[src/rtl/uart_rx_sipo.sv]
// uart_rx_sipo: UART receiver, serial-in / parallel-out, LSB first.
// The asynchronous rx line passes through a two-flop synchronizer. A 1->0 edge
// on the synchronized line starts a frame. Each bit is sampled once at mid-bit.
// The received word appears on data_out with a one-cycle rx_valid strobe.
// Optional feature macro: UART_RX_PARITY_CHECK_EN
//   - When defined, an even-parity bit is expected between the last data bit and
//     the stop bit.
//   - When undefined, the PARITY state does not exist and parity_err is constant 0.
module uart_rx_sipo #(
    parameter int W_DATA       = 8,
    parameter int CLKS_PER_BIT = 434
) (
    input  logic              clk,
    input  logic              rst,
    input  logic              enb,
    input  logic              rx,
    output logic [W_DATA-1:0] data_out,
    output logic              rx_valid,
    output logic              frame_err,
    output logic              parity_err,
    output logic              busy
);

    localparam int CNT_W = (CLKS_PER_BIT > 1) ? $clog2(CLKS_PER_BIT) : 1;
    localparam int BIT_W = (W_DATA > 1) ? $clog2(W_DATA) : 1;
    localparam logic [CNT_W-1:0] CNT_LAST = CNT_W'(CLKS_PER_BIT - 1);
    localparam logic [CNT_W-1:0] CNT_MID  = CNT_W'(CLKS_PER_BIT / 2 - 1);
    localparam logic [BIT_W-1:0] BIT_LAST = BIT_W'(W_DATA - 1);

`ifdef UART_RX_PARITY_CHECK_EN
    typedef enum logic [2:0] {
        IDLE   = 3'd0,
        START  = 3'd1,
        DATA   = 3'd2,
        PARITY = 3'd3,
        STOP   = 3'd4
    } state_t;

    // Even parity: XOR of all data bits, which equals the expected parity bit.
    function automatic logic parity_even(input logic [W_DATA-1:0] d);
        parity_even = ^d;
    endfunction
`else
    typedef enum logic [2:0] {
        IDLE  = 3'd0,
        START = 3'd1,
        DATA  = 3'd2,
        STOP  = 3'd4
    } state_t;
`endif

    state_t              state_r, state_nxt;
    logic                rx_meta_r, rx_s_r, rx_s_d_r;
    logic [CNT_W-1:0]    cnt_r, cnt_nxt;
    logic [BIT_W-1:0]    bit_r, bit_nxt;
    logic [W_DATA-1:0]   shift_r, shift_nxt;
    logic                p_bad_r, p_bad_nxt;
    logic [W_DATA-1:0]   data_r, data_nxt;
    logic                valid_r, valid_nxt;
    logic                ferr_r, ferr_nxt;
    logic                perr_r, perr_nxt;
    logic                busy_r;

    assign data_out   = data_r;
    assign rx_valid   = valid_r;
    assign frame_err  = ferr_r;
    assign parity_err = perr_r;
    assign busy       = busy_r;

    // Two-flop synchronizer on rx, plus one more delayed copy for start-edge detection.
    always_ff @(posedge clk or negedge rst) begin
        if (!rst) begin
            rx_meta_r <= 1'b1;
            rx_s_r    <= 1'b1;
            rx_s_d_r  <= 1'b1;
        end else begin
            rx_meta_r <= rx;
            rx_s_r    <= rx_meta_r;
            rx_s_d_r  <= rx_s_r;
        end
    end

    // FSM state register; busy mirrors "not IDLE" from the same next-state value.
    always_ff @(posedge clk or negedge rst) begin
        if (!rst) begin
            state_r <= IDLE;
            busy_r  <= 1'b0;
        end else begin
            state_r <= state_nxt;
            busy_r  <= (state_nxt != IDLE);
        end
    end

    // Next-state, counter, shift and output-pulse logic.
    always_comb begin
        state_nxt = state_r;
        cnt_nxt   = cnt_r;
        bit_nxt   = bit_r;
        shift_nxt = shift_r;
        p_bad_nxt = p_bad_r;
        data_nxt  = data_r;
        valid_nxt = 1'b0;
        ferr_nxt  = 1'b0;
        perr_nxt  = 1'b0;

        if (!enb) begin
            // A low enable aborts any frame. The partly shifted word is kept.
            state_nxt = IDLE;
            cnt_nxt   = {CNT_W{1'b0}};
            bit_nxt   = {BIT_W{1'b0}};
        end else begin
            case (state_r)
                IDLE: begin
                    cnt_nxt = {CNT_W{1'b0}};
                    bit_nxt = {BIT_W{1'b0}};
                    // A frame starts only on a 1->0 edge, so a held-low line cannot re-trigger.
                    if (rx_s_d_r && !rx_s_r) begin
                        state_nxt = START;
                        p_bad_nxt = 1'b0;
                    end else begin
                        state_nxt = IDLE;
                    end
                end
                START: begin
                    if (cnt_r == CNT_MID) begin
                        cnt_nxt = {CNT_W{1'b0}};
                        // If the line is high at mid start bit, the low was only a glitch.
                        if (!rx_s_r) begin
                            state_nxt = DATA;
                        end else begin
                            state_nxt = IDLE;
                        end
                    end else begin
                        cnt_nxt = cnt_r + CNT_W'(1);
                    end
                end
                DATA: begin
                    if (cnt_r == CNT_LAST) begin
                        cnt_nxt   = {CNT_W{1'b0}};
                        shift_nxt = {rx_s_r, shift_r[W_DATA-1:1]};
                        if (bit_r == BIT_LAST) begin
                            bit_nxt = {BIT_W{1'b0}};
`ifdef UART_RX_PARITY_CHECK_EN
                            state_nxt = PARITY;
`else
                            state_nxt = STOP;
`endif
                        end else begin
                            bit_nxt = bit_r + BIT_W'(1);
                        end
                    end else begin
                        cnt_nxt = cnt_r + CNT_W'(1);
                    end
                end
`ifdef UART_RX_PARITY_CHECK_EN
                PARITY: begin
                    if (cnt_r == CNT_LAST) begin
                        cnt_nxt   = {CNT_W{1'b0}};
                        p_bad_nxt = rx_s_r ^ parity_even(shift_r);
                        state_nxt = STOP;
                    end else begin
                        cnt_nxt = cnt_r + CNT_W'(1);
                    end
                end
`endif
                STOP: begin
                    if (cnt_r == CNT_LAST) begin
                        // Return to IDLE at mid stop bit. This leaves half a bit to catch a
                        // back-to-back start edge.
                        cnt_nxt   = {CNT_W{1'b0}};
                        state_nxt = IDLE;
                        if (!rx_s_r) begin
                            ferr_nxt = 1'b1;
                        end else if (p_bad_r) begin
                            perr_nxt = 1'b1;
                        end else begin
                            valid_nxt = 1'b1;
                            data_nxt  = shift_r;
                        end
                    end else begin
                        cnt_nxt = cnt_r + CNT_W'(1);
                    end
                end
                default: begin
                    state_nxt = IDLE;
                    cnt_nxt   = {CNT_W{1'b0}};
                    bit_nxt   = {BIT_W{1'b0}};
                end
            endcase
        end
    end

    // Datapath and registered output pulses.
    always_ff @(posedge clk or negedge rst) begin
        if (!rst) begin
            cnt_r   <= {CNT_W{1'b0}};
            bit_r   <= {BIT_W{1'b0}};
            shift_r <= {W_DATA{1'b0}};
            p_bad_r <= 1'b0;
            data_r  <= {W_DATA{1'b0}};
            valid_r <= 1'b0;
            ferr_r  <= 1'b0;
            perr_r  <= 1'b0;
        end else begin
            cnt_r   <= cnt_nxt;
            bit_r   <= bit_nxt;
            shift_r <= shift_nxt;
            p_bad_r <= p_bad_nxt;
            data_r  <= data_nxt;
            valid_r <= valid_nxt;
            ferr_r  <= ferr_nxt;
            perr_r  <= perr_nxt;
        end
    end

endmodule

[config.mk]
export PLATFORM = ihp-sg13g2
export DESIGN_NAME = uart_rx_sipo
export DESIGN_NICKNAME = d
export VERILOG_FILES = /design/src/rtl/uart_rx_sipo.sv
export SDC_FILE = /design/constraint.sdc
export NUM_CORES = 1
export LEC_CHECK = 0
export ABC_AREA = 1
export BUFFER_PORTS_ARGS = -buffer_cell sg13g2_buf_2
export CORE_MARGIN = 30
export CORE_UTILIZATION = 42
export DETAILED_ROUTE_END_ITERATION = 8
export GPL_TIMING_DRIVEN = 0
export PLACE_DENSITY = 0.68
export SLEW_MARGIN = 20
export SYNTH_ARGS = -nofsm -noshare
export SYNTH_HDL_FRONTEND = slang
export SYNTH_SLANG_ARGS = --single-unit
[constraint.sdc]
create_clock -name clk -period 0.98 [get_ports clk]
set_clock_uncertainty 0.05 [all_clocks]
set_input_delay 0.147 -clock clk [delete_from_list [all_inputs] [get_ports clk]]
set_output_delay 0.147 -clock clk [all_outputs]
set_load 0.05 [all_outputs]
==> impl_results.md, run 1 <==
* NetSw at just over 0.0004 W
* Routed vias at 1335
* Die H at 145 um
* CTS clk-pin slew, worst paths at 0.04 ns
* Slew @ Worst Pin at 0.242 ns
* Remaining DRCs at 0
* Top cell type's share of synthesized area at 0.599
* Fraction of layout cells with a size suffix above 1 at 0.337
* Dominant synthesized flop cell: dfrbpq_1
* GPL Wtd Cong at 0.480
* Routed length on Metal2 at 2880 um
* Pin count of the biggest net entering global routing at 9
* Crit Reg-Reg Endpoint: cnt_r[0]$_DFF_PN0_
* Final Hold Vio Count at 0
* Critical Path Fanout Max at 3
* Die area at 21000 um2
* Critical path endpoint category: flip-flop
* Final min period at 1.08 ns
* Flop pwr share at 0.711
* Startpoint Class: flip-flop
* CTS Buffer Depth at 2
* CTS sink cnt at 37
* Fin. max-slew vios at 0
* Max incr delay on CP at 0.20 ns
* Reg2Reg Depth at 9
* H-tree Lvls at 3
* Hold Path Stages at 3
* Max_cap viols at 0
* Clock Power Share at 0.260
* CP dominant cell by count: buf_1
* Power per Cell Area at 717 nW/um2
* WS Path Type: flip-flop to flip-flop
* P_leak at 219 nW
* Final HPWL DP at 3400 um
* Yosys warns at 1
* Clk root buf: buf_4
* Post-DRT Antenna Nets at 0
* Final net count at ~250
* Count of different cell masters after synthesis at 24
* Overall Global Routing Usage at 0.0336
* Vias in the first global route at 1344
* Max frequency at 923 MHz
* Reg-to-Reg Start: cnt_r[0]$_DFF_PN0_
* Overall Power at between 0.002 and 0.003 W
* Leading area contributor after synthesis: dfrbpq_1
* Num CTS Buffers at 9
* Worst EP required at 1.04 ns
* Starting Density at 0.431
* WL per Instance at 20.2 um
* Hold path start: enb
* Cell Chain, Critical Path: inv_4, buf_1, buf_1, nand2b_1, nor3_1, nand2_2, buf_1, a21oi_2, nor2_1
* Top-count cell post-synth: dfrbpq_1
* Grt ovf at 0
* Syn nets at 185
* Slew headroom at 0.904
* 1st-pass router iterations at 4
* FP Rows at 22
* I/O Buffers at 14
* Final setup violation count at 28
* Io pins at 16
* Well Taps at 0
* Initial antenna violation count at 0
* Worst hold path class: primary input to flip-flop
* Cell internal pwr at 0.00242 W
* Flops & latches, synth at 37
* Worst hold endpoint: state_r[0]$_DFF_PN0_
* Metal4 WL at 126 um
* Max-fanout violation count at 0
* Violated checks: negative setup slack
* Setup slack after layout at -0.103 ns
* First-pass GRT wire length at 7830 um
* Drt total wl at 5090 um
* CTS tree: done
* Worst-skew pair later-pin latency at 0.22 ns
* Design area at slightly below 4000 um2
* Setup_tns at -1.58 ns
* Status: finished with violations
* Core Util, Final at 0.562
* Commonest cells in the netlist: dfrbpq_1 (37), nand2_1 (33), nor2_1 (25)
* Metal3 routed WL at approximately 2100 um
* Cells after Synth at 181
* Cells taking the most area after synthesis: dfrbpq_1 (60%), nand2_1 (7.9%), nor2_1 (6.0%)
* Placed cell areas at 3230 um2
* Crit share post-route at 1.10
* Critical path's slowest cell: dfrbpq_2
* Worst R2R Setup Slack at -0.10 ns
* Layout area overhead at 30.5%
* Core area at between 7000 and 8000 um2
* Logic pwr share at 0.029
* Initial DRC count at 54
* RSZ-0062 raised after global routing: yes
* Sw frac at 0.144
* Avg Vias per Cell at between 5 and 6
* Die Span X at 145 um
* Synth Area per Inst at between 15 and 20 um2
* Register area share after synthesis at 0.599
* Worst Path Arrival at 1.14 ns
* N_diodes at 0
* Max VDD drop at approximately 4.8 mV
* Mapped Area at approximately 3000 um2
-- cell type report --
type / instances / area, um2
timing repair buffer: 55 / 604
inverter: 24 / 147
sequential: 37 / 1830
clock inverter: 3 / 16.3
fill: 381 / 3080
tie: 1 / 7.26
buffer: 3 / 76.2
multi-input combinational: 116 / 1110
clock buffer: 13 / 160
-- flip-flops by register name, summed over array words and instances, names as in the netlist --
signal,flops
cnt_r,9
rx_valid,1
rx_s_d_r,1
frame_err,1
state_r,3
rx_s_r,1
busy,1
bit_r,3
shift_r,8
data_out,8
rx_meta_r,1
-- layout by cell type (no fill, tap or decap), drive strengths merged --
cell type	Yosys	final
a21oi	13	13
nor4	1	1
xnor2	2	2
xor2	1	1
o21ai	9	9
tielo	1	1
and2	1	1
nor3	8	8
nand3	4	4
nand3b	1	1
nor2	29	29
nand4	2	2
nand2	39	39
nand2b	4	4
dfrbpq	37	37
buf	3	70
dlygate4sd3	0	1
nor2b	2	2
inv	24	27
-- metal layers --
layer	up-vias	global-route usage	share of wire
Metal5	-	0	0
Metal4	0	0	0.025
Metal3	20	0.0550	0.41
Metal2	580	0.0825	0.57
Metal1	735	-	-
-- how the worst max path moves through the flow --
stage | start | to | slack (ns) | depth (start not counted)
6_report | cnt_r[0]$_DFF_PN0_ | cnt_r[0]$_DFF_PN0_ | -0.10 | 9
2_1_floorplan | cnt_r[0]$_DFF_PN0_ | data_out[0]$_DFFE_PN0P_ | -0.07 | 8
5_1_grt | cnt_r[0]$_DFF_PN0_ | busy$_DFF_PN0_ | -0.16 | 10
3_3_place_gp | cnt_r[0]$_DFF_PN0_ | data_out[0]$_DFFE_PN0P_ | -0.26 | 8
3_5_place_dp | cnt_r[4]$_DFF_PN0_ | data_out[0]$_DFFE_PN0P_ | -0.48 | 8
4_1_cts | cnt_r[0]$_DFF_PN0_ | shift_r[6]$_DFFE_PN0P_ | -0.08 | 10
-- cells by family (layout without fill, tap and decap cells) --
| kind of cell | count (synthesis) | after routing | share of synthesized area |
|---|---|---|---|
| AND/OR/NAND/NOR | 91 | 91 | 0.253 |
| buffers and inverters | 27 | 98 | 0.0648 |
| AO/OA/AOI/OAI | 22 | 22 | 0.0660 |
| XOR/XNOR | 3 | 3 | 0.0144 |
| other | 1 | 1 | 0.00240 |
| flip-flops | 37 | 37 | 0.599 |
-- worst max-delay path, delay by kind of cell, from the launching register on --
kind,cells,cell delay [ns]
simple gates,4,0.38
flops,1,0.20
compound gates,1,0.10
buf+inv,4,0.24
-- power by group through the flow --
stage	clock network (W)	registers (W)	logic, W
floorplan	0	0.00204	0.0000266
global placement	0	0.00203	0.0000636
detailed placement	0	0.00203	0.0000715
CTS	0.000757	0.00201	0.0000774
global route	0.000809	0.00201	0.0000919
finish	0.000736	0.00201	0.0000832
-- per-stage QoR --
stage	instances	hold WS [ns]	worst slack, ns
5_1_grt	252	0.0938	-0.164
4_1_cts	237	0.0874	-0.0820
6_report	252	0.106	-0.103
3_3_place_gp	195	0.134	-0.257
2_1_floorplan	181	0.134	-0.0748
3_5_place_dp	205	0.134	-0.475
-- repair_timing --
| action | 4_1_cts | 5_1_grt |
|---|---|---|
| endpoints found under the setup margin | 28 | 33 |
| hold buffers | 1 | 0 |
| cloned | 0 | 0 |
| setup buffers | 16 | 17 |
| hold endpoints to repair | 1 | 0 |
| pin swaps | 7 | 10 |
| gates resized for setup | 33 | 22 |
Note: power is estimated with default switching activity, not from simulation.
==> run 2, diff against run 1 <==
- PLACE_DENSITY: 0.68 -> default
- PLACE_DENSITY_LB_ADDON: default -> 0.05
==> impl_results.md, run 2 (same netlist as run 1, synthesis figures left out) <==
* Most common cell after layout, fill and taps aside: dfrbpq_1
* P_leak at 215 nW (-1.7%)
* Die area at 21000 um2 (unchanged)
* Worst R2R Setup Slack at -0.14 ns (-0.03 ns)
* Grt ovf at 0 (unchanged)
* CTS clk-pin slew, worst paths at 0.04 ns (about the same)
* Remaining DRCs at 0 (unchanged)
* Fin. max-slew vios at 0 (unchanged)
* Max-fanout violation count at 0 (unchanged)
* Final min period at 1.12 ns (+0.0349 ns)
* Final HPWL DP at 3560 um (+4.7%)
* Max incr delay on CP at 0.22 ns (+0.02 ns)
* Max VDD drop at 6.61 mV (+38%)
* N_diodes at 0 (unchanged)
* Area of the multi-input gates at 1150 um2 (+3.3%)
* Hold Path Stages at 3 (unchanged)
* Pin count of the biggest net entering global routing at 9 (unchanged)
* GPL Wtd Cong at 0.483 (+0.54%)
* Critical path endpoint category: flip-flop
* Most frequent cells in the layout: dfrbpq_1 (30), buf_1 (27), inv_1 (23)
* Setup_tns at -1.79 ns (-0.211 ns)
* Worst Path Arrival at 1.16 ns (+0.02 ns)
* Cell Chain, Critical Path: nand2_2, nor2_2, nand2_2, nor3_2, buf_8, buf_16, nand2_2, o21ai_1
* Routed length on Metal2 at 3210 um (+11%)
* Worst EP required at 1.03 ns (about the same)
* Reg-to-Reg Start: cnt_r[4]$_DFF_PN0_
* I/O Buffers at 14 (unchanged)
* Startpoint Class: flip-flop
* Core Util, Final at 0.563 (+0.00129)
* Well Taps at 0 (unchanged)
* Worst hold path class: primary input to flip-flop
* Status: finished with violations
* First-pass GRT wire length at 8710 um (+11%)
* Placed cell areas at 3220 um2 (-0.45%)
* CTS tree: done
* Critical path's slowest cell: dfrbpq_2
* CTS sink cnt at 37 (unchanged)
* Power per Cell Area at 702 nW/um2 (-2.1%)
* CP dominant cell by count: nand2_2
* Worst-skew pair later-pin latency at 0.22 ns (about the same)
* Design area at 3960 um2 (+0.23%)
* CTS Buffer Depth at 2 (unchanged)
* Crit share post-route at 1.14 (+0.0356)
* Layout area overhead at 30.8%
* FILL cells at 402 (+5.5%)
* Die Span X at 145 um (unchanged)
* Drt total wl at 5460 um (+7.2%)
* Io pins at 16 (unchanged)
* Max FFs per register at 9 (unchanged)
* Routed vias at 1336 (+0.075%)
* Initial DRC count at 61 (+13%)
* Final Hold Slack at 0.101 ns (-0.00490 ns)
* Avg Vias per Cell at 5.43 (+2.5%)
* 1st-pass router iterations at 4 (unchanged)
* Max_cap viols at 0 (unchanged)
* Post-DRT Antenna Nets at 0 (unchanged)
* WS Path Type: flip-flop to flip-flop
* Slew headroom at 0.905 (+0.00148)
* Metal4 WL at 54 um (-57%)
* Storage cell area at 1830 um2 (unchanged)
* Reg2Reg Depth at 8 (-1)
* Metal3 routed WL at 2190 um (+5.0%)
* Core area at 7030 um2 (unchanged)
* Final setup violation count at 30 (+7.1%)
* H-tree Lvls at 3 (unchanged)
* Worst hold endpoint: state_r[0]$_DFF_PN0_
* Fraction of layout cells with a size suffix above 1 at 0.378 (+0.0407)
* Overall Power at 0.00278 W (-1.9%)
* Overall Global Routing Usage at 0.0369 (+0.00325)
* Violated checks: negative setup slack
* Final net count at 249 (-0.80%)
* Hold path start: enb
* Clk root buf: buf_4
* Critical Path Fanout Max at 8 (+5)
* FP Rows at 22 (unchanged)
* Final Hold Vio Count at 0 (unchanged)
* Setup slack after layout at -0.138 ns (-0.0349 ns)
* Vias in the first global route at 1446 (+7.6%)
* Num CTS Buffers at 9 (unchanged)
* Initial antenna violation count at 0 (unchanged)
* Crit Reg-Reg Endpoint: data_out[0]$_DFFE_PN0P_
* Die H at 145 um (unchanged)
* Starting Density at 0.431 (unchanged)
* Register name with the most flops: cnt_r
* WL per Instance at 22.2 um (+9.8%)
* RSZ-0062 raised after global routing: yes
* Max frequency at 895 MHz (-3.1%)
* Slew @ Worst Pin at 0.238 ns (-0.00372 ns)
==> run 2: changes by cell type in the layout (fill, tap and decap cells not counted), sizes merged <==
cell | before | now
buf | 70 | 64
==> run 2: layout make-up <==
type,count,share of cell area
Timing Repair Buffer,53,0.154
Inverter,24,0.0367
Buffer,3,0.0193
Sequential cell,37,0.461
Clock inverter,3,0.00413
Clock buffer,9,0.0330
Tie cell,1,0.00183
Multi-Input combinational cell,116,0.290
==> run 2: worst max-delay path by stage <==
stage / from / endpoint / slack, ns / cells after the start
after floorplan: cnt_r[0]$_DFF_PN0_ / data_out[0]$_DFFE_PN0P_ / -0.07 / 8
after global placement: cnt_r[4]$_DFF_PN0_ / data_out[0]$_DFFE_PN0P_ / -0.28 / 7
after detailed placement: state_r[2]$_DFF_PN0_ / shift_r[5]$_DFFE_PN0P_ / -0.48 / 10
after CTS: state_r[2]$_DFF_PN0_ / data_out[3]$_DFFE_PN0P_ / -0.11 / 7
after global routing: cnt_r[0]$_DFF_PN0_ / data_out[0]$_DFFE_PN0P_ / -0.21 / 9
final: cnt_r[4]$_DFF_PN0_ / data_out[0]$_DFFE_PN0P_ / -0.14 / 8
==> run 2: what timing repair did <==
action	CTS	global route
pin swaps	10	16
setup buffers	24	13
endpoints found under the hold margin	1	0
resized for setup	42	26
endpoints found under the setup margin	29	34
hold buffers	1	0
==> run 2: where the power goes <==
part	switching (W)	internal [W]	total (W)
clock	0.000334	0.000345	0.000679
combinational	0.0000574	0.0000282	0.0000857
sequential	0.00000671	0.00201	0.00201
==> run 2: layer usage <==
metal / vias to the layer above / global-route usage / part of all wire
Metal5: - / 0 / 0
Metal4: 0 / 0 / 0.0099
Metal3: 12 / 0.0583 / 0.40
Metal2: 597 / 0.0930 / 0.59
Metal1: 727 / - / -
==> run 2: critical path, delay by kind of cell (launching register included) <==
family / cells / cell delay, ns
AND/OR/NAND/NOR: 5 / 0.49
flip-flops: 1 / 0.22
buffers and inverters: 2 / 0.20
AO/OA/AOI/OAI: 1 / 0.03
==> run 2: metrics by stage <==
| stage | setup WS, ns | cells |
|---|---|---|
| global placement | -0.280 | 195 |
| CTS | -0.112 | 238 |
| detailed placement | -0.484 | 203 |
| global route | -0.213 | 246 |
| finish | -0.138 | 246 |
| floorplan | -0.0748 | 181 |
